`config.mk`:
```
export PLATFORM = asap7
export DESIGN_NAME = hdlc_tx_framer
export DESIGN_NICKNAME = d
export VERILOG_FILES = /design/src/rtl/hdlc_pkg.sv /design/src/rtl/hdlc_tx_fcs.sv /design/src/rtl/hdlc_tx_framer.sv
export SDC_FILE = /design/constraint.sdc
export NUM_CORES = 1
export LEC_CHECK = 0
export BUFFER_PORTS_ARGS = -buffer_cell BUFx3_ASAP7_75t_R
export CORE_UTILIZATION = 40
export CORNER = BC
export CTS_BUF_LIST = BUFx2_ASAP7_75t_R BUFx4_ASAP7_75t_R BUFx8_ASAP7_75t_R
export DETAILED_ROUTE_END_ITERATION = 12
export GPL_ROUTABILITY_DRIVEN = 0
export GPL_TIMING_DRIVEN = 0
export HOLD_SLACK_MARGIN = 8.0
export PLACE_DENSITY = 0.63
export SYNTH_ARGS = -nofsm -noshare
export SYNTH_HDL_FRONTEND = slang
export SYNTH_SLANG_ARGS = --single-unit
```
`constraint.sdc`:
```
# times in ps, capacitances in fF
create_clock -name Clk -period 420 [get_ports Clk]
set_clock_uncertainty 5 [all_clocks]
set_input_delay 84 -clock Clk [delete_from_list [all_inputs] [get_ports Clk]]
set_output_delay 84 -clock Clk [all_outputs]
set_load 1 [all_outputs]
```
`src/rtl/hdlc_pkg.sv`:
```
// Shared HDLC definitions: framer state encoding, line patterns, CRC-16 constants
// and the zero-insertion threshold.
package hdlc_pkg;

    typedef enum logic [2:0] {
        IDLE,
        START_FLAG,
        DATA,
        FCS,
        END_FLAG,
        ABORT
    } txState_e;

    localparam logic [7:0]  HDLC_FLAG   = 8'h7E;
    localparam logic [7:0]  HDLC_ABORT  = 8'hFE;
    localparam logic [15:0] CRC16_POLY  = 16'h1021;
    localparam logic [15:0] CRC16_INIT  = 16'h0000;
    localparam logic [2:0]  STUFF_LIMIT = 3'd5;

    // Run length of consecutive ones after putting lineBit on the wire.
    function automatic logic [2:0] onesAfter(input logic [2:0] ones, input logic lineBit);
        return lineBit ? ones + 3'd1 : 3'd0;
    endfunction

endpackage

```
`src/rtl/hdlc_tx_fcs.sv`:
```
// Serial CRC-16 (x^16+x^12+x^5+1): one bit per enabled cycle, frame bits fed in
// line order. Clear has priority over Enable.
module hdlc_tx_fcs
    import hdlc_pkg::*;
(
    input  logic        Clk,
    input  logic        Rst,
    input  logic        Clear,
    input  logic        Enable,
    input  logic        DataBit,
    output logic [15:0] Crc
);

    logic feedback;

    assign feedback = DataBit ^ Crc[15];

    always_ff @(posedge Clk or posedge Rst) begin
        if (Rst) begin
            Crc <= CRC16_INIT;
        end else if (Clear) begin
            Crc <= CRC16_INIT;
        end else if (Enable) begin
            Crc <= {Crc[14:0], 1'b0} ^ (feedback ? CRC16_POLY : 16'h0000);
        end
    end

endmodule

```
`src/rtl/hdlc_tx_framer.sv`:
```
// Bit-level HDLC transmit framer: flags, zero insertion, CRC-16 FCS and abort
// sequence, one line bit per TxEN slot. DbgState exposes the FSM state.
module hdlc_tx_framer
    import hdlc_pkg::*;
(
    input  logic       Clk,
    input  logic       Rst,
    input  logic       TxEN,
    input  logic       Tx_ValidFrame,
    input  logic       Tx_AbortFrame,
    input  logic [7:0] Tx_Data,
    input  logic       Tx_DataValid,
    input  logic       Tx_Last,
    output logic       Tx_RdBuff,
    output logic       Tx,
    output logic       Tx_FCSDone,
    output logic       Tx_Done,
    output logic       Tx_AbortedTrans,
    output logic       Tx_Underrun,
    output logic [2:0] DbgState
);

    txState_e    state, nextState;
    logic [3:0]  bitCnt, nextBitCnt;
    logic [7:0]  shiftReg, nextShift;
    logic        lastReg, nextLast;
    logic [2:0]  onesCnt, nextOnes;
    logic        abortLatch, nextAbort;
    logic        nextTx;
    logic        nextFcsDone, nextDone, nextAborted, nextUnderrun;
    logic        crcClear, crcEnable, crcBit;
    logic [15:0] crc;
    logic        inFrame;

    hdlc_tx_fcs fcsGen (
        .Clk     (Clk),
        .Rst     (Rst),
        .Clear   (crcClear),
        .Enable  (crcEnable),
        .DataBit (crcBit),
        .Crc     (crc)
    );

    assign DbgState = state;

    always_ff @(posedge Clk or posedge Rst) begin
        if (Rst) begin
            state           <= IDLE;
            bitCnt          <= 4'd0;
            shiftReg        <= 8'h00;
            lastReg         <= 1'b0;
            onesCnt         <= 3'd0;
            abortLatch      <= 1'b0;
            Tx              <= 1'b1;
            Tx_FCSDone      <= 1'b0;
            Tx_Done         <= 1'b0;
            Tx_AbortedTrans <= 1'b0;
            Tx_Underrun     <= 1'b0;
        end else begin
            state           <= nextState;
            bitCnt          <= nextBitCnt;
            shiftReg        <= nextShift;
            lastReg         <= nextLast;
            onesCnt         <= nextOnes;
            abortLatch      <= nextAbort;
            Tx              <= nextTx;
            Tx_FCSDone      <= nextFcsDone;
            Tx_Done         <= nextDone;
            Tx_AbortedTrans <= nextAborted;
            Tx_Underrun     <= nextUnderrun;
        end
    end

    always_comb begin
        nextState    = state;
        nextBitCnt   = bitCnt;
        nextShift    = shiftReg;
        nextLast     = lastReg;
        nextOnes     = onesCnt;
        nextTx       = Tx;
        nextFcsDone  = 1'b0;
        nextDone     = 1'b0;
        nextAborted  = 1'b0;
        nextUnderrun = 1'b0;
        Tx_RdBuff    = 1'b0;
        crcClear     = 1'b0;
        crcEnable    = 1'b0;
        crcBit       = 1'b0;
        inFrame      = (state == START_FLAG) || (state == DATA) || (state == FCS);
        // An abort request outside the frame body is simply dropped.
        nextAbort    = inFrame && (abortLatch || Tx_AbortFrame);

        if (TxEN) begin
            if (inFrame && abortLatch) begin
                nextState  = ABORT;
                nextTx     = HDLC_ABORT[0];
                nextBitCnt = 4'd1;
                nextOnes   = 3'd0;
                nextAbort  = 1'b0;
            end else begin
                case (state)
                    IDLE: begin
                        nextTx = 1'b1;
                        if (Tx_ValidFrame && Tx_DataValid && !Rst) begin
                            Tx_RdBuff  = 1'b1;
                            nextShift  = Tx_Data;
                            nextLast   = Tx_Last;
                            nextBitCnt = 4'd0;
                            nextState  = START_FLAG;
                        end
                    end
                    START_FLAG: begin
                        nextTx   = HDLC_FLAG[bitCnt[2:0]];
                        crcClear = 1'b1;
                        if (bitCnt == 4'd7) begin
                            nextState  = DATA;
                            nextBitCnt = 4'd0;
                            nextOnes   = 3'd0;
                        end else begin
                            nextBitCnt = bitCnt + 4'd1;
                        end
                    end
                    DATA: begin
                        if (onesCnt == STUFF_LIMIT) begin
                            nextTx   = 1'b0;
                            nextOnes = 3'd0;
                        end else if (!bitCnt[3]) begin
                            nextTx     = shiftReg[bitCnt[2:0]];
                            crcEnable  = 1'b1;
                            crcBit     = shiftReg[bitCnt[2:0]];
                            nextOnes   = onesAfter(onesCnt, shiftReg[bitCnt[2:0]]);
                            nextBitCnt = bitCnt + 4'd1;
                        end else if (lastReg) begin
                            // Byte boundary slot: it already carries the first FCS bit.
                            nextState  = FCS;
                            nextTx     = crc[0];
                            nextOnes   = onesAfter(onesCnt, crc[0]);
                            nextBitCnt = 4'd1;
                        end else if (Tx_DataValid) begin
                            Tx_RdBuff  = 1'b1;
                            nextShift  = Tx_Data;
                            nextLast   = Tx_Last;
                            nextTx     = Tx_Data[0];
                            crcEnable  = 1'b1;
                            crcBit     = Tx_Data[0];
                            nextOnes   = onesAfter(onesCnt, Tx_Data[0]);
                            nextBitCnt = 4'd1;
                        end else begin
                            nextUnderrun = 1'b1;
                            nextState    = ABORT;
                            nextTx       = HDLC_ABORT[0];
                            nextBitCnt   = 4'd1;
                            nextOnes     = 3'd0;
                            nextAbort    = 1'b0;
                        end
                    end
                    FCS: begin
                        if (onesCnt == STUFF_LIMIT) begin
                            nextTx   = 1'b0;
                            nextOnes = 3'd0;
                        end else begin
                            nextTx   = crc[bitCnt];
                            nextOnes = onesAfter(onesCnt, crc[bitCnt]);
                            if (bitCnt == 4'd15) begin
                                nextFcsDone = 1'b1;
                                nextState   = END_FLAG;
                                nextBitCnt  = 4'd0;
                                nextOnes    = 3'd0;
                            end else begin
                                nextBitCnt = bitCnt + 4'd1;
                            end
                        end
                    end
                    END_FLAG: begin
                        nextTx = HDLC_FLAG[bitCnt[2:0]];
                        if (bitCnt == 4'd7) begin
                            nextDone   = 1'b1;
                            nextState  = IDLE;
                            nextBitCnt = 4'd0;
                        end else begin
                            nextBitCnt = bitCnt + 4'd1;
                        end
                    end
                    ABORT: begin
                        nextTx = HDLC_ABORT[bitCnt[2:0]];
                        if (bitCnt == 4'd7) begin
                            nextAborted = 1'b1;
                            nextState   = IDLE;
                            nextBitCnt  = 4'd0;
                        end else begin
                            nextBitCnt = bitCnt + 4'd1;
                        end
                    end
                    default: nextState = IDLE;
                endcase
            end
        end
    end

endmodule

```
`asap7_excerpts/config.mk`:
```
# From asap7/config.mk (excerpt)
# The design's config.mk overrides what is set with ?=.
export DONT_USE_CELLS          = *x1p*_ASAP7* *xp*_ASAP7*
export DONT_USE_CELLS          += SDF* ICG*
export IO_PLACER_H             ?= M4
export IO_PLACER_V             ?= M5
export MIN_ROUTING_LAYER       ?= M2
export MIN_CLK_ROUTING_LAYER   ?= M4
export MAX_ROUTING_LAYER       ?= M7
```
`asap7_excerpts/tech.lef`:
```
# From asap7/lef/asap7_tech_1x_201209.lef (excerpt)
LAYER M2
  TYPE ROUTING ;
  DIRECTION HORIZONTAL ;
  WIDTH 0.018 ;
  PITCH 0.045 0.036 ;
END M2
LAYER M3
  TYPE ROUTING ;
  DIRECTION VERTICAL ;
  PITCH 0.036 ;
  WIDTH 0.018 ;
END M3
LAYER M4
  TYPE ROUTING ;
  DIRECTION HORIZONTAL ;
  PITCH 0.048 ;
  WIDTH 0.024 ;
END M4
LAYER M5
  TYPE ROUTING ;
  DIRECTION VERTICAL ;
  PITCH 0.048 ;
  WIDTH 0.024 ;
END M5
LAYER M6
  TYPE ROUTING ;
  DIRECTION HORIZONTAL ;
  PITCH 0.064 ;
  WIDTH 0.032 ;
END M6
LAYER M7
  TYPE ROUTING ;
  DIRECTION VERTICAL ;
  PITCH 0.064 ;
  WIDTH 0.032 ;
  TYPE ROUTING ;
  DIRECTION VERTICAL ;
END M7
# From asap7/lef/asap7sc7p5t_28_R_1x_220121a.lef (excerpt)
SITE asap7sc7p5t
  CLASS CORE ;
  SIZE 0.054 BY 0.270 ;
END asap7sc7p5t
```
`asap7_excerpts/setRC.tcl`:
```
# From asap7/setRC.tcl (excerpt)
# Resistance in kohm and capacitance in fF, per um of wire. Final timing uses extracted values instead.
set_layer_rc -layer M2 -resistance 4.62311E-02 -capacitance 1.84542E-01
set_layer_rc -layer M3 -resistance 3.63251E-02 -capacitance 1.53955E-01
set_layer_rc -layer M4 -resistance 2.03083E-02 -capacitance 1.89434E-01
set_layer_rc -layer M5 -resistance 1.93005E-02 -capacitance 1.71593E-01
set_layer_rc -layer M6 -resistance 1.18619E-02 -capacitance 1.76146E-01
set_layer_rc -layer M7 -resistance 1.25311E-02 -capacitance 1.47030E-01
set_wire_rc -signal -resistance 3.23151E-02 -capacitance 1.73323E-01
set_wire_rc -clock -resistance 5.13971E-02 -capacitance 1.44549E-01
```
`asap7_excerpts/cells.lib`:
```
/* An excerpt, not the whole library; the values are those that the flow read. Cells: for some kinds
   of gate, the type with the most instances after synthesis of the first run. Some cells of the
   worst setup path after synthesis of the first run are included. Some of that path's arcs have
   their delay table, in full. Further tables are examples, with their first few index points only.
   All files have the units and conditions of the first. Other cells, attributes and tables are
   omitted. */
/* asap7/lib/NLDM/asap7sc7p5t_AO_RVT_FF_nldm_211120.lib.gz */
library (asap7sc7p5t_AO_RVT_FF_nldm_211120) {
  delay_model : table_lookup;
  capacitive_load_unit (1,ff);
  leakage_power_unit : "1pW";
  time_unit : "1ps";
  voltage_unit : "1V";
  nom_temperature : 0;
  nom_voltage : 0.77;
  operating_conditions (PVT_0P77V_0C) {
    process : 1;
    temperature : 0;
    voltage : 0.77;
  }
  lu_table_template (delay_template_7x7_x1) {
    variable_1 : input_net_transition;
    variable_2 : total_output_net_capacitance;
  }
  power_lut_template (power_template_7x7_x1) {
    variable_1 : input_transition_time;
    variable_2 : total_output_net_capacitance;
  }
  cell (AO21x1_ASAP7_75t_R) {
    area : 0.08748;
    leakage_power () {
      value : 82.0151;
    }
    pin (Y) {
      direction : output;
      function : "(A1 * A2) + (B)";
      internal_power () {
        related_pin : "B";
        when : "(!A1 * !A2)";
        rise_power (power_template_7x7_x1) {
          index_1 ("5, 10, 20");
          index_2 ("0.72, 1.44");
          values ( \
            "0.124563, 0.130423", \
            "0.118582, 0.123404", \
            "0.11508, 0.119451" \
          );
        }
      }
    }
    pin (A1) {
      direction : input;
      capacitance : 0.620008;
      rise_capacitance : 0.620008;
      fall_capacitance : 0.611597;
    }
    pin (A2) {
      direction : input;
      capacitance : 0.634173;
      rise_capacitance : 0.634173;
      fall_capacitance : 0.634001;
    }
    pin (B) {
      direction : input;
      capacitance : 0.634463;
      rise_capacitance : 0.626818;
      fall_capacitance : 0.634463;
    }
  }
  cell (AOI211x1_ASAP7_75t_R) {
    area : 0.17496;
    pin (Y) {
      direction : output;
      function : "(!A1 * !B * !C) + (!A2 * !B * !C)";
      timing () {
        related_pin : "A1";
        timing_sense : negative_unate;
        timing_type : combinational;
        cell_fall (delay_template_7x7_x1) {
          index_1 ("5, 10, 20, 40, 80, 160, 320");
          index_2 ("0.72, 1.44, 2.88, 5.76, 11.52, 23.04, 46.08");
          values ( \
            "11.1803, 14.1946, 20.0739, 31.6969, 54.7263, 100.663, 192.489", \
            "12.0943, 15.143, 21.05, 32.618, 55.6875, 101.597, 193.419", \
            "13.9119, 17.0942, 22.98, 34.6337, 57.7447, 103.589, 195.404", \
            "16.8629, 20.3469, 26.8467, 38.7082, 61.7836, 107.546, 199.293", \
            "21.2204, 25.4828, 32.6533, 46.1589, 69.9087, 115.82, 207.501", \
            "27.6055, 32.8625, 41.8516, 57.3693, 84.3531, 131.966, 223.835", \
            "36.5639, 43.307, 54.657, 74.0676, 106.169, 160.604, 256.284" \
          );
        }
      }
    }
    pin (A1) {
      direction : input;
      capacitance : 0.91577;
      rise_capacitance : 0.9071;
      fall_capacitance : 0.91577;
    }
    pin (A2) {
      direction : input;
      capacitance : 0.997;
      rise_capacitance : 0.981187;
      fall_capacitance : 0.997;
    }
    pin (B) {
      direction : input;
      capacitance : 0.975073;
      rise_capacitance : 0.958762;
      fall_capacitance : 0.975073;
    }
    pin (C) {
      direction : input;
      capacitance : 1.05968;
      rise_capacitance : 1.05968;
      fall_capacitance : 1.05803;
    }
  }
}
/* asap7/lib/NLDM/asap7sc7p5t_INVBUF_RVT_FF_nldm_220122.lib.gz */
library (asap7sc7p5t_INVBUF_RVT_FF_nldm_211120) {
  lu_table_template (delay_template_7x7_x1) {
    variable_1 : input_net_transition;
    variable_2 : total_output_net_capacitance;
  }
  cell (INVx1_ASAP7_75t_R) {
    area : 0.04374;
    leakage_power () {
      value : 32.6162;
    }
    pin (Y) {
      direction : output;
      function : "!A";
      timing () {
        related_pin : "A";
        timing_sense : negative_unate;
        timing_type : combinational;
        cell_rise (delay_template_7x7_x1) {
          index_1 ("5, 10, 20, 40, 80, 160, 320");
          index_2 ("0.72, 1.44, 2.88, 5.76, 11.52, 23.04, 46.08");
          values ( \
            "5.14806, 7.10554, 10.9386, 18.4988, 33.611, 63.8098, 124.057", \
            "6.61307, 8.77241, 12.5882, 20.1878, 35.2695, 65.3812, 125.717", \
            "8.68634, 11.5546, 16.0743, 23.6779, 38.7117, 68.7532, 129.057", \
            "11.5826, 15.3862, 21.4407, 30.6086, 45.8807, 76.0423, 136.01", \
            "15.5679, 20.7902, 28.861, 41.2033, 59.6935, 89.9615, 149.886", \
            "21.3729, 28.3053, 39.0587, 55.8996, 80.5968, 117.616, 178.899", \
            "30.1036, 39.2435, 53.6985, 75.924, 109.691, 159.007, 233.942" \
          );
        }
      }
    }
    pin (A) {
      direction : input;
      capacitance : 0.683716;
      rise_capacitance : 0.683678;
      fall_capacitance : 0.683716;
    }
  }
}
/* asap7/lib/NLDM/asap7sc7p5t_SIMPLE_RVT_FF_nldm_211120.lib.gz */
library (asap7sc7p5t_SIMPLE_RVT_FF_nldm_250407) {
  lu_table_template (delay_template_7x7) {
    variable_1 : input_net_transition;
    variable_2 : total_output_net_capacitance;
  }
  cell (OR2x2_ASAP7_75t_R) {
    area : 0.08748;
    pin (Y) {
      direction : output;
      function : "(A) + (B)";
      timing () {
        related_pin : "B";
        timing_sense : positive_unate;
        timing_type : combinational;
        cell_fall (delay_template_7x7) {
          index_1 ("5, 10, 20, 40, 80, 160, 320");
          index_2 ("1.44, 2.88, 5.76, 11.52, 23.04, 46.08, 92.16");
          values ( \
            "16.225, 18.6723, 22.7741, 29.9902, 43.6245, 70.4818, 124.008", \
            "17.7157, 20.1673, 24.2669, 31.485, 45.1278, 71.9987, 125.53", \
            "20.7449, 23.1828, 27.2918, 34.5244, 48.1613, 75.0262, 128.562", \
            "25.3558, 27.8826, 32.067, 39.4018, 53.0628, 79.912, 133.431", \
            "31.7211, 34.3749, 38.662, 46.0449, 59.873, 86.7579, 140.292", \
            "40.5492, 43.4688, 47.965, 55.4839, 69.2089, 96.2105, 149.902", \
            "53.1257, 56.3535, 61.3534, 69.1992, 83.0302, 109.82, 163.451" \
          );
        }
      }
    }
    pin (A) {
      direction : input;
      capacitance : 0.574119;
      rise_capacitance : 0.561511;
      fall_capacitance : 0.574119;
    }
    pin (B) {
      direction : input;
      capacitance : 0.572042;
      rise_capacitance : 0.572042;
      fall_capacitance : 0.571471;
    }
  }
}
/* asap7/lib/NLDM/asap7sc7p5t_SEQ_RVT_FF_nldm_220123.lib */
library (asap7sc7p5t_SEQ_RVT_FF_nldm_220123) {
  power_lut_template (passive_power_template_7x1) {
    variable_1 : input_transition_time;
  }
  cell (DFFASRHQNx1_ASAP7_75t_R) {
    area : 0.37908;
    leakage_power () {
      value : 190.671;
    }
    pin (QN) {
      direction : output;
      function : "IQN";
    }
    pin (CLK) {
      direction : input;
      capacitance : 0.503152;
      rise_capacitance : 0.503152;
      fall_capacitance : 0.502958;
      internal_power () {
        when : "(!D * !RESETN * !SETN * !QN)";
        rise_power (passive_power_template_7x1) {
          index_1 ("5, 10");
          values ( \
            "0.3345, 0.32966" \
          );
        }
      }
    }
    pin (D) {
      direction : input;
      capacitance : 0.623429;
      rise_capacitance : 0.623429;
      fall_capacitance : 0.620511;
    }
    pin (RESETN) {
      direction : input;
      capacitance : 0.802909;
      rise_capacitance : 0.802909;
      fall_capacitance : 0.800303;
    }
    pin (SETN) {
      direction : input;
      capacitance : 1.16446;
      rise_capacitance : 1.16211;
      fall_capacitance : 1.16446;
    }
    ff (IQN,IQNN) {
      clear : "!SETN";
      clocked_on : "CLK";
      next_state : "!D";
      preset : "!RESETN";
    }
  }
}
```
Yosys cells after proc, flatten, opt, wreduce, memory -nomap -nowiden
Memory sizes are Yosys's and may differ from the RTL's.
Cells that the tools add are included.
{ "totals": {"memories": 2, "romBits": 16, "wordCells": 172, "regBits": 41, "output_inout_bits": 9} }
{ "mem_list": {"columns": ["name", "depth", "width", "rd", "rd_clocked_by_memory_dff", "write_ports", "line_no", "rtl"], "rows": [
  ["(no name shown)", 8, 1, 1, 0, 0, "hdlc_tx_framer.sv:185", "nextTx = HDLC_ABORT[bitCnt[2:0]];"],
  ["(no name shown)", 8, 1, 1, 0, 0, "hdlc_tx_framer.sv:175", "nextTx = HDLC_FLAG[bitCnt[2:0]];"]
]} }
{ "op_classes": {"bitwise_logic": 3, "add_sub_neg": 2, "n_mux": 107, "order_cmp": 2, "eq_ne": 21, "n_reduce_logical": 23} }
{ "op_table": {"columns": ["cell", "n"], "rows": [
  ["$mux W3", 21],
  ["$mux W1", 62],
  ["$mux W8", 5],
  ["$mux W16", 2],
  ["$mux W4", 7],
  ["$pmux W4 S4", 1],
  ["$pmux W8 S2", 1],
  ["$xor A16 B16 Y16", 1],
  ["$pmux W3 S5", 1],
  ["$mux W13", 1],
  ["$ne A2 B2 Y1 const B", 5],
  ["$eq A3 B3 Y1 const B", 3],
  ["$ne A3 B1 Y1 const B", 3],
  ["$ne A3 B3 Y1 const B", 3],
  ["$pmux W3 S3", 1],
  ["$reduce_and A9 Y1", 1],
  ["$reduce_and A8 Y1", 1],
  ["$eq A3 B2 Y1 const B", 2],
  ["$reduce_and A6 Y1", 1],
  ["$reduce_bool A6 Y1", 1],
  ["$lt A4 B5 Y1 const B", 1],
  ["$pmux W1 S5", 1],
  ["$reduce_and A5 Y1", 1],
  ["$reduce_bool A5 Y1", 1],
  ["23 further kinds", 31]
]} }

Depth between registers and ports, before layout
Gate-level depths: netlist of the first run.
{ "depth": {"ltp_word": 12, "mapped_depth": 9, "ltp_nobuf": 6} }

By module
Synthesis of the first run repeated with hierarchy kept, for this count alone.
{ "unflattened": {"hier_cells": 301, "hier_area_um2": 39.614} }
{ "modules_own_cells": {"columns": ["mod", "area_each_um2", "n_inst", "seq_area_each_um2", "cells_per_inst"], "rows": [
  ["hdlc_tx_framer", 28.212, 1, 9.477, 223],
  ["hdlc_tx_fcs", 11.402, 1, 6.065, 78]
]} }

Worst setup path before layout of the first run
Ideal clock, no wire load.
{ "synth_timing": {"path_type": "in2out", "from": "in Rst", "to": "out Tx_RdBuff", "t_required_ps": 331.0, "t_arrival_ps": 298.8, "path_buffers": 1, "path_stages": 6, "setup_slack_ps": 32.2, "cell_sequence": "INVx1 > AOI211x1 > OR2x2 > OR4x1 > BUFx3 > INVx1"} }
{ "synth_via": {"elab_chain_len": 6} }
{ "synth_rtl": {"columns": ["element", "line_no", "rtl"], "rows": [
  ["from (decl)", "hdlc_tx_framer.sv:7", "input logic Rst,"],
  ["$logic_not A1 Y1 (no source line)", null, null],
  ["$logic_and A1 B1 Y1", "hdlc_tx_framer.sv:104", "if (Tx_ValidFrame && Tx_DataValid && !Rst) begin"],
  ["$mux W1", "hdlc_tx_framer.sv:104", null],
  ["$pmux W1 S2", "hdlc_tx_framer.sv:101", "case (state)"],
  ["$mux W1", "hdlc_tx_framer.sv:94", "if (inFrame && abortLatch) begin"],
  ["$mux W1", "hdlc_tx_framer.sv:93", "if (TxEN) begin"],
  ["to (decl)", "hdlc_tx_framer.sv:14", "output logic Tx_RdBuff,"]
]} }
Every way passes these cells.

Worst setup path in the final report of the first run
Same ends and word-level chain as after synthesis.

Use of the excerpt's cells after synthesis of the first run
{ "synth_cells_by_type": {"columns": ["cell_type", "n", "total_area_um2"], "rows": [
  ["DFFASRHQNx1", 41, 15.542],
  ["AO21x1", 26, 2.274],
  ["INVx1", 26, 1.137],
  ["OR2x2", 6, 0.525],
  ["AOI211x1", 5, 0.875],
  ["other types (29)", 164, 17.511],
  ["all cells", 268, 37.864]
]} }

Slew, load and delay along the worst setup path after synthesis of the first run
Ideal clock, no wire load.
{ "synth_launch": {"path_type": "in2out", "port_arrival_ps": 84.0} }
{ "synth_path_arcs": {"columns": ["cell_type", "pins", "edges", "input_transition_ps", "fanout", "output_load_fF", "cell_delay_ps", "t_out_ps"], "rows": [
  ["INVx1", "A to Y", "fall to rise", 0.0, 42, 34.19, 91.3, 175.3],
  ["AOI211x1", "A1 to Y", "rise to fall", 203.5, 3, 2.26, 41.2, 216.6],
  ["OR2x2", "B to Y", "fall to fall", 54.9, 3, 2.74, 30.0, 246.6],
  ["OR4x1", "A to Y", "fall to fall", 12.6, 1, 0.69, 23.4, 270.0],
  ["BUFx3", "A to Y", "fall to fall", 9.9, 7, 6.27, 18.5, 288.5],
  ["INVx1", "A to Y", "fall to rise", 13.6, 2, 1.65, 10.4, 298.8]
]} }
{ "synth_path_end": {"t_arrival_ps": 298.8, "t_required_ps": 331.0, "setup_slack_ps": 32.2} }

==> results of run 1 <==
path summary, 6_finish.rpt:
path	start	endpoint	cells past startpoint
min in group asynchronous	Rst	lastReg	2
hold / removal	Tx	Tx	1
setup / recovery	Rst	Tx_RdBuff	8
hold reg to reg	Tx	Tx	1
setup reg to reg	bitCnt[0]	fcsGen.Crc[5]	7
max in group asynchronous	Rst	Tx	2
layout make-up:
type | count | area [um^2] | share of cell area [%]
multi-input cells | 182 | 19.6 | 44.4
flip-flops and latches | 41 | 15.5 | 35.2
well taps | 70 | 2.04 | 4.63
repair buffers | 23 | 2.01 | 4.56
tie cells | 41 | 1.79 | 4.07
plain buffers | 18 | 1.55 | 3.50
inverters | 26 | 1.15 | 2.61
clock buffers | 5 | 0.365 | 0.826
clock inverters | 1 | 0.0583 | 0.132
registers in the layout (all words and copies together), names as in the netlist, 3 cells and up:
name and cells:
fcsGen.Crc 16, bitCnt 4, shiftReg 8, onesCnt 3, DbgState 3
where the power goes:
group,switching (W),total (W),internal (W)
registers,0.0000501,0.000235,0.000185
logic,0.000227,0.000443,0.000216
clock network,0.0000460,0.0000630,0.0000170
cells in the mapped netlist, types with 5 or more instances:
cell,count,area share [%]
INVx1,26,3.0
OR2x2,6,1.4
AND3x1,17,3.9
AOI211x1,5,2.3
NOR2x1,12,2.8
AND2x2,15,3.5
OR3x1,5,1.2
AO21x1,26,6.0
AND4x1,5,1.3
NAND2x1,16,3.7
OAI22x1,18,6.9
BUFx3,8,1.8
OR4x1,6,1.6
DFFASRHQNx1,41,41
OA21x2,15,4.0
BUFx2,8,1.5
OA211x2,11,3.4
layer usage:
metal / wire [um] / vias up / global-route usage, %
M3: 394 / 144 / 14.6
M4: 64 / 17 / 1.79
M6: 0 / 0 / 0
M7: 0 / - / 0
M5: 13 / 0 / 1.40
M1: - / 1063 / -
M2: 295 / 1593 / 16.5
worst register-to-register path, stage by stage (launching register included):
cell         delay [ps]
DFFASRHQNx1          57
BUFx2                32
AND2x2               21
OA211x2              29
AOI211x1             12
AOI221x1             21
NAND2x1              28
AO211x2              28
through the flow:
| step | TNS, ps | hold slack, ps | power, W |
|---|---|---|---|
| 2_1_floorplan | 0 | 32.3 | 0.000618 |
| 3_3_place_gp | -23.5 | 34.0 | 0.000677 |
| 3_5_place_dp | -26.5 | 35.5 | 0.000679 |
| 4_1_cts | 0 | 36.0 | 0.000741 |
| 5_1_grt | 0 | 36.7 | 0.000768 |
| 6_report | 0 | 35.5 | 0.000741 |
timing repair:
item | 4_1_cts | 5_1_grt
setup buffers | 0 | 0
endpoints found under the setup margin | 1 | 0
gates resized for setup | 1 | 0
logic make-up after synthesis:
group	share of synthesized area (%)
DFF	41.0
buffers and inverters	7.09
AOI/OAI and AO/OA	29.7
and+or+nand+nor	21.6
other	0.116
xor gates and xnor gates	0.424
==> results.toml, run 1 <==
[sta]
relSlewSlack_pct = 58.0
report.final.slew_viol_count = 0
period_needed_ps = 377
tightest_slew_ps = 134
hold_viol = 0
fin_crit_sh_pct = 89.8
timing.final.ws_setup_ps = 42.9
setup_viol = 0
rsz0062_at_grt = "no"
clock.fmax_mhz = 2650

[floorplan]
start_util_pct = 41.5
core_um2 = 91.3
num_rows = 35
die_w_um = 11.7
fp.dieH_um = 11.7
die-area_um2 = 138
io_pins = 24

[drt]
vias = 2817
drc = 0
totalWireLength_um = 767
first_pass_iters = 4
ant_nets = 0
drt-wirelength-per-cell_um = 1.88
drt-initial-drc-count = 47
drt-vias-per-instance = 6.92

[worst_setup_path]
critPathTopFamily = "buffers and inverters"
crit_top_cell = "BUFx3"
worst-endpoint-required_ps = 331
crit_fanout = 42
cpPeakStageDelay_ps = 54
path_class = "input pin to primary output"
cpMaxStageDelayCell = "INVx2"
worst-r2r-setup-slack_ps = 176
cp.buffers_inverters = 5
path_cells = "BUFx3, INVx2, AOI211x1, OR2x2, OR4x1, BUFx3, INVx1, BUFx3"
startpoint_type = "input pin"
cp.arrival_ps = 288
cp-end-kind = "primary output"

[logic_synthesis]
ys_warn_count = 1
synthArstFlopShare_pct = 100
synthFlopType = "DFFASRHQNx1"
synthesis.area_um2 = 37.9
avgSynthCellArea_um2 = 0.141
yosysSeqAreaShare_pct = 41.0
syn_inst = 268
ys_types = 34
ys_ff_latch = 41

[finish]
fill_cells = 526
final_cells = 407
finalNetCount = 353
fin_util_pct = 48.3
areaGrowthSynthToFinish_pct = 16.5
drive_gt1_share_pct = 30.3
fin_area_um2 = 44.1
layout_common_cells = "DFFASRHQNx1, TIEHIx1, BUFx3"
diodes = 0

[clock_network]
clock_latency_ps = 40
cts.sinks = 41
cts_made_buffers = 5
clk_pin_slew_ps = 27
ctsHoldBuffers = 0
cts_root_buffer = "BUFx2"
htreeDepth = 2
cts.path.max_buffers = 2
tritoncts = "built"

[grt]
grt_pass1_vias = 2622
grt_pass1_wl_mm = 1.26
grt_max_degree = 43
grtUsageTotal_pct = 7.06
overflow = 0

[power]
vdd_ir_drop_max_mv = 3.05
powerDensity_mw_per_mm2 = 16800
leakage_nw = 20.6

[flow_run]
maxCapViolCount = 0

[placed_design]
hpwl_um = 569
post-place-cells = 401
placed_area_um2 = 43.7
preCtsSetupSlack_ps = -26.5
port_buffers = 23

[min_path]
min_path_type = "register to register"

[outcome]
status = "completed"
Note: power is estimated with default switching activity, not from simulation.
==> inputs of run 2 (changes only) <==
--- a/config.mk
+++ b/config.mk
@@ -16,4 +16,6 @@
 export PLACE_DENSITY = 0.63
 export SYNTH_ARGS = -nofsm -noshare
 export SYNTH_HDL_FRONTEND = slang
+export SYNTH_HIERARCHICAL = 1
+export SYNTH_MINIMUM_KEEP_SIZE = 0
 export SYNTH_SLANG_ARGS = --single-unit
==> results.toml, run 2 <==
[logic_synthesis]
synthFlopType = "DFFASRHQNx1"
yosys-top-cells-count = "INVx1, DFFASRHQNx1, NAND2x1, OA211x2, OA21x2"
synthAdderAreaFrac_pct = 0
ys_warn_count = 33
synth_comb_area_leader = "simple AND/OR/NAND/NOR gates"
ys_ff_latch = 41
synth_top_cell_by_area = "DFFASRHQNx1"
synth.most_common_cell = "INVx1"
synthSimpleGateAreaFrac_pct = 25.0
yosysTopAreaCellShare_pct = 39.2
synthesis.area_um2 = 39.6
synth_compound_area_share_pct = 24.1
avgSynthCellArea_um2 = 0.132
netlist_top_cells_area = "DFFASRHQNx1, NAND2x1, OA211x2"
synthArstFlopShare_pct = 100
ys_types = 45
syn_inst = 301
yosysSeqAreaShare_pct = 39.2
synth_xor_area_share_pct = 0.847

[power]
vdd_ir_drop_max_mv = 4.61
powerDensity_mw_per_mm2 = 16500
leakage_nw = 24.1

[sta]
hold_viol = 0
clock.fmax_mhz = 3020
period_needed_ps = 331
tightest_slew_ps = 154
fin_setup_tns_ps = 0
setup_viol = 0
report.final.slew_viol_count = 0
rsz0062_at_grt = "no"
relSlewSlack_pct = 51.9
final.hold.worst_slack_ps = 34.1
fin_crit_sh_pct = 78.8

[finish]
fill_cells = 532
largest_reg_flops = 16
finalNetCount = 384
layout_common_cells = "INVx1, DFFASRHQNx1, TIEHIx1"
diodes = 0
final_common_cell = "INVx1"
top_regs = "fcsGen/Crc x16, shiftReg x8, bitCnt x4"
drive_gt1_share_pct = 32.7
areaGrowthSynthToFinish_pct = 15.9
top_register = "fcsGen/Crc"
fin_util_pct = 47.8

[floorplan]
io_pins = 24
num_rows = 36
core_um2 = 96.1
fp.dieH_um = 12.0
die_w_um = 12.0
start_util_pct = 41.2
die-area_um2 = 143

[clock_network]
cts_made_buffers = 5
cts.sinks = 41
clock_latency_ps = 41
cts_root_buffer = "BUFx2"
clk_pin_slew_ps = 26
cts_resized = 0
cts.path.max_buffers = 2
tritoncts = "built"
htreeDepth = 2
ctsHoldBuffers = 0
cts_setup_buffers = 0

[worst_setup_path]
path_class = "register to primary output"
worst-endpoint-required_ps = 331
cp.arrival_ps = 242
cp-end-kind = "primary output"
startpoint_type = "register"
crit_fanout = 7
rr_startpoint = "bitCnt[2]"
cp-startpoint = "DbgState[0]"

[drt]
drt-initial-drc-count = 78
vias = 2914
drt-m2-wl_um = 310
drt-wirelength-per-cell_um = 1.77
m4_length_um = 60
first_pass_iters = 4
totalWireLength_um = 781
ant_nets = 0
drc = 0
drt-vias-per-instance = 6.59
wl_m3_um = 388

[min_path]
min_path_type = "register to register"
hp-start = "Tx"

[grt]
overflow = 0
grt_pass1_wl_mm = 1.27
grt_pass1_vias = 2640
grtUsageTotal_pct = 6.97
grt_max_degree = 26

[placed_design]
port_buffers = 22
hpwl_um = 599

[outcome]
status = "completed"

[flow_run]
maxCapViolCount = 0
-- run 2: kinds of logic (layout without fill, tap and decap cells) --
family / count (synthesis) / in the layout
xor gates and xnor gates: 2 / 2
DFF: 41 / 41
other: 2 / 41
and+or+nand+nor: 105 / 105
AOI/OAI and AO/OA: 84 / 84
buffers and inverters: 67 / 97
-- run 2: worst paths after layout --
path	to	slack (ps)	depth (start not counted)
setup reg to reg	fcsGen/Crc[12]	167	8
max in group asynchronous	Tx	279	2
hold reg to reg	Tx	34	1
min in group asynchronous	fcsGen/Crc[10]	58	2
hold / removal	Tx	34	1
setup / recovery	Tx_RdBuff	89	7
-- run 2: final cells by class --
class                   instances  area (um^2)  share of cell area (%)
plain buffers                  17         1.78                    3.88
clock buffers                   6        0.437                   0.953
clock inverters                 2        0.117                   0.254
inverters                      50         2.39                    5.21
multi-input cells             191         19.8                    43.2
flip-flops and latches         41         15.5                    33.9
well taps                      72         2.10                    4.57
tie cells                      41         1.79                    3.91
repair buffers                 22         1.92                    4.19
-- run 2: metal layers --
layer	part of all wire, %	global-route usage [%]	vias to the layer above
M7	0	0	-
M6	0	0	0
M5	2.7	2.05	0
M4	7.7	1.50	21
M3	50	13.6	139
M2	40	17.0	1632
M1	-	-	1122
-- run 2: worst max-delay path, stage by stage, from the launching register on --
cell         delay [ps]
DFFASRHQNx1          58
NAND2x1              33
NOR2x1               17
OA21x2               16
OR5x1                33
BUFx3                20
INVx2                 9
BUFx3                13
-- run 2: metrics by stage --
step           cells  setup WS [ps]  instance area [um^2]  power [W]
5_1_grt          442           83.0                  45.9   0.000787
2_1_floorplan    340            156                  41.3   0.000629
3_3_place_gp     434            132                  45.3   0.000689
6_report         442           89.0                  45.9   0.000758
4_1_cts          442           90.7                  45.9   0.000759
3_5_place_dp     434            133                  45.3   0.000691
-- run 2: where the power goes --
group	leakage (nW)	internal, W	switching [W]
clock	0.326	0.0000208	0.0000481
sequential	4.49	0.000184	0.0000347
combinational	19.3	0.000221	0.000250
==> inputs of run 3 (changes only) <==
--- a/config.mk
+++ b/config.mk
@@ -13,7 +13,7 @@
 export GPL_ROUTABILITY_DRIVEN = 0
 export GPL_TIMING_DRIVEN = 0
 export HOLD_SLACK_MARGIN = 8.0
-export PLACE_DENSITY = 0.63
+export PLACE_DENSITY = 0.65
 export SYNTH_ARGS = -nofsm -noshare
 export SYNTH_HDL_FRONTEND = slang
 export SYNTH_HIERARCHICAL = 1
==> constraint.sdc (replaced) <==
# times in ps, capacitances in fF
create_clock -name Clk -period 300 [get_ports Clk]
set_clock_uncertainty 5 [all_clocks]
set_input_delay 60 -clock Clk [delete_from_list [all_inputs] [get_ports Clk]]
set_output_delay 60 -clock Clk [all_outputs]
set_load 1 [all_outputs]
==> results.toml, run 3 (synthesis results as in run 2) <==
[sta]
hold_viol = 0
fin_setup_tns_ps = 0
tightest_slew_ps = 153
rsz0062_at_grt = "no"
final.hold.worst_slack_ps = 25.9
relSlewSlack_pct = 52.2
fin_crit_sh_pct = 97.1
period_needed_ps = 291
setup_viol = 0
report.final.slew_viol_count = 0
clock.fmax_mhz = 3430

[clock_network]
cts.path.max_buffers = 2
cts_root_buffer = "BUFx2"
cts.sinks = 41
clk_pin_slew_ps = 26
clock_latency_ps = 40
htreeDepth = 2
tritoncts = "built"
cts_made_buffers = 5
ctsHoldBuffers = 0

[drt]
wl_m3_um = 392
m4_length_um = 56
drt-m2-wl_um = 308
vias = 2924
ant_nets = 0
totalWireLength_um = 777
drt-initial-drc-count = 57
highest_layer = "M5"
first_pass_iters = 4
drt-vias-per-instance = 6.53
drt-wirelength-per-cell_um = 1.73
drc = 0

[finish]
multiInputGateArea_um2 = 19.9
diodes = 0
area.sequential_um2 = 15.5
top_register = "fcsGen/Crc"
drive_gt1_share_pct = 34.3
fill_cells = 539
finalNetCount = 391
largest_reg_flops = 16
final_common_cell = "INVx1"
areaGrowthSynthToFinish_pct = 17.9
top_regs = "fcsGen/Crc x16, shiftReg x8, bitCnt x4"
layout_common_cells = "INVx1, DFFASRHQNx1, TIEHIx1"

[floorplan]
die-area_um2 = 143
die_w_um = 12.0
core_um2 = 96.1
fp.dieH_um = 12.0
start_util_pct = 41.2
io_pins = 24
num_rows = 36

[placed_design]
port_buffers = 22
hpwl_um = 591

[grt]
grt_pass1_wl_mm = 1.26
grtUsageTotal_pct = 7.03
grt_pass1_vias = 2615
overflow = 0
grt_max_degree = 26

[worst_setup_path]
crit_fanout = 7
worst-endpoint-required_ps = 235
worst-r2r-setup-slack_ps = 49
critPathTopFamily = "simple AND/OR/NAND/NOR gates"
ff2ff_path_depth = 8
cpPeakStageDelay_ps = 61
startpoint_type = "register"
cp.buffers_inverters = 3
cp-end-kind = "primary output"
path_cells = "NAND2x2, NOR2x1, OA21x2, OR5x1, BUFx3, INVx2, BUFx3"
cpMaxStageDelayCell = "DFFASRHQNx1"
cp.arrival_ps = 226
path_class = "register to primary output"
crit_cells = 7
crit_top_cell = "BUFx3"

[power]
p_int_w = 0.000623
vdd_ir_drop_max_mv = 6.39
power_w = 0.00109
netSwitchingFraction_pct = 42.9
combPwrFrac_pct = 62.3
powerDensity_mw_per_mm2 = 23400
switchingPower_w = 0.000468
clock_power_share_pct = 9.6
pwr-share-seq_pct = 28.1
leakage_nw = 25.1

[outcome]
status = "completed"

[min_path]
min_path_type = "input pin to register"
hold_depth = 2

[flow_run]
maxCapViolCount = 0
## run 3: cell count changes in the layout (fill, tap and decap cells not counted), sizes merged
cell  before  now
INV       52   50
BUF       45   53
## run 3: path summary, 6_finish.rpt
kind,start,endpoint
worst max-delay path,DbgState[0],Tx_RdBuff
worst min-delay path,Tx_Last,lastReg
worst max register to register,bitCnt[1],fcsGen/Crc[12]
worst min register to register,Tx,Tx
max in group asynchronous,Rst,Tx
min in group asynchronous,Rst,fcsGen/Crc[8]
## run 3: routing by layer
metal / up-vias / track usage (%)
M7: - / 0
M6: 0 / 0
M5: 0 / 1.70
M4: 18 / 2.04
M3: 133 / 14.2
M2: 1637 / 16.5
M1: 1136 / -
## run 3: area by class of cell
class	count	area share, %
Tie cell	41	3.84
Timing Repair Buffer	29	5.43
Multi-Input combinational cell	191	42.7
Tap cell	72	4.50
Buffer	17	3.81
Sequential cell	41	33.3
Inverter	50	5.12
Clock buffer	7	1.31
## run 3: stage by stage
stage	instance area, um^2	utilization [%]	std cells	worst slack, ps
6_report	46.7	48.6	448	8.84
5_1_grt	46.7	48.6	448	1.44
4_1_cts	46.1	48.0	442	0.227
3_5_place_dp	45.3	47.2	434	42.4
3_3_place_gp	45.3	47.2	434	42.0
2_1_floorplan	41.3	-	340	65.5
## run 3: repair_timing
action | 4_1_cts | 5_1_grt
gates cloned | 0 | 0
resized for setup | 1 | 1
setup endpoints to repair | 1 | 1
pin swaps | 0 | 1
setup buffers | 1 | 6
## run 3: power by group through the flow
stage                     registers, W  logic, W  clock network (W)
after floorplan               0.000306  0.000575                  0
final                         0.000306  0.000680           0.000105
after global placement        0.000312  0.000651                  0
after global routing          0.000310  0.000709           0.000113
after detailed placement      0.000312  0.000654                  0
after CTS                     0.000307  0.000660           0.000107
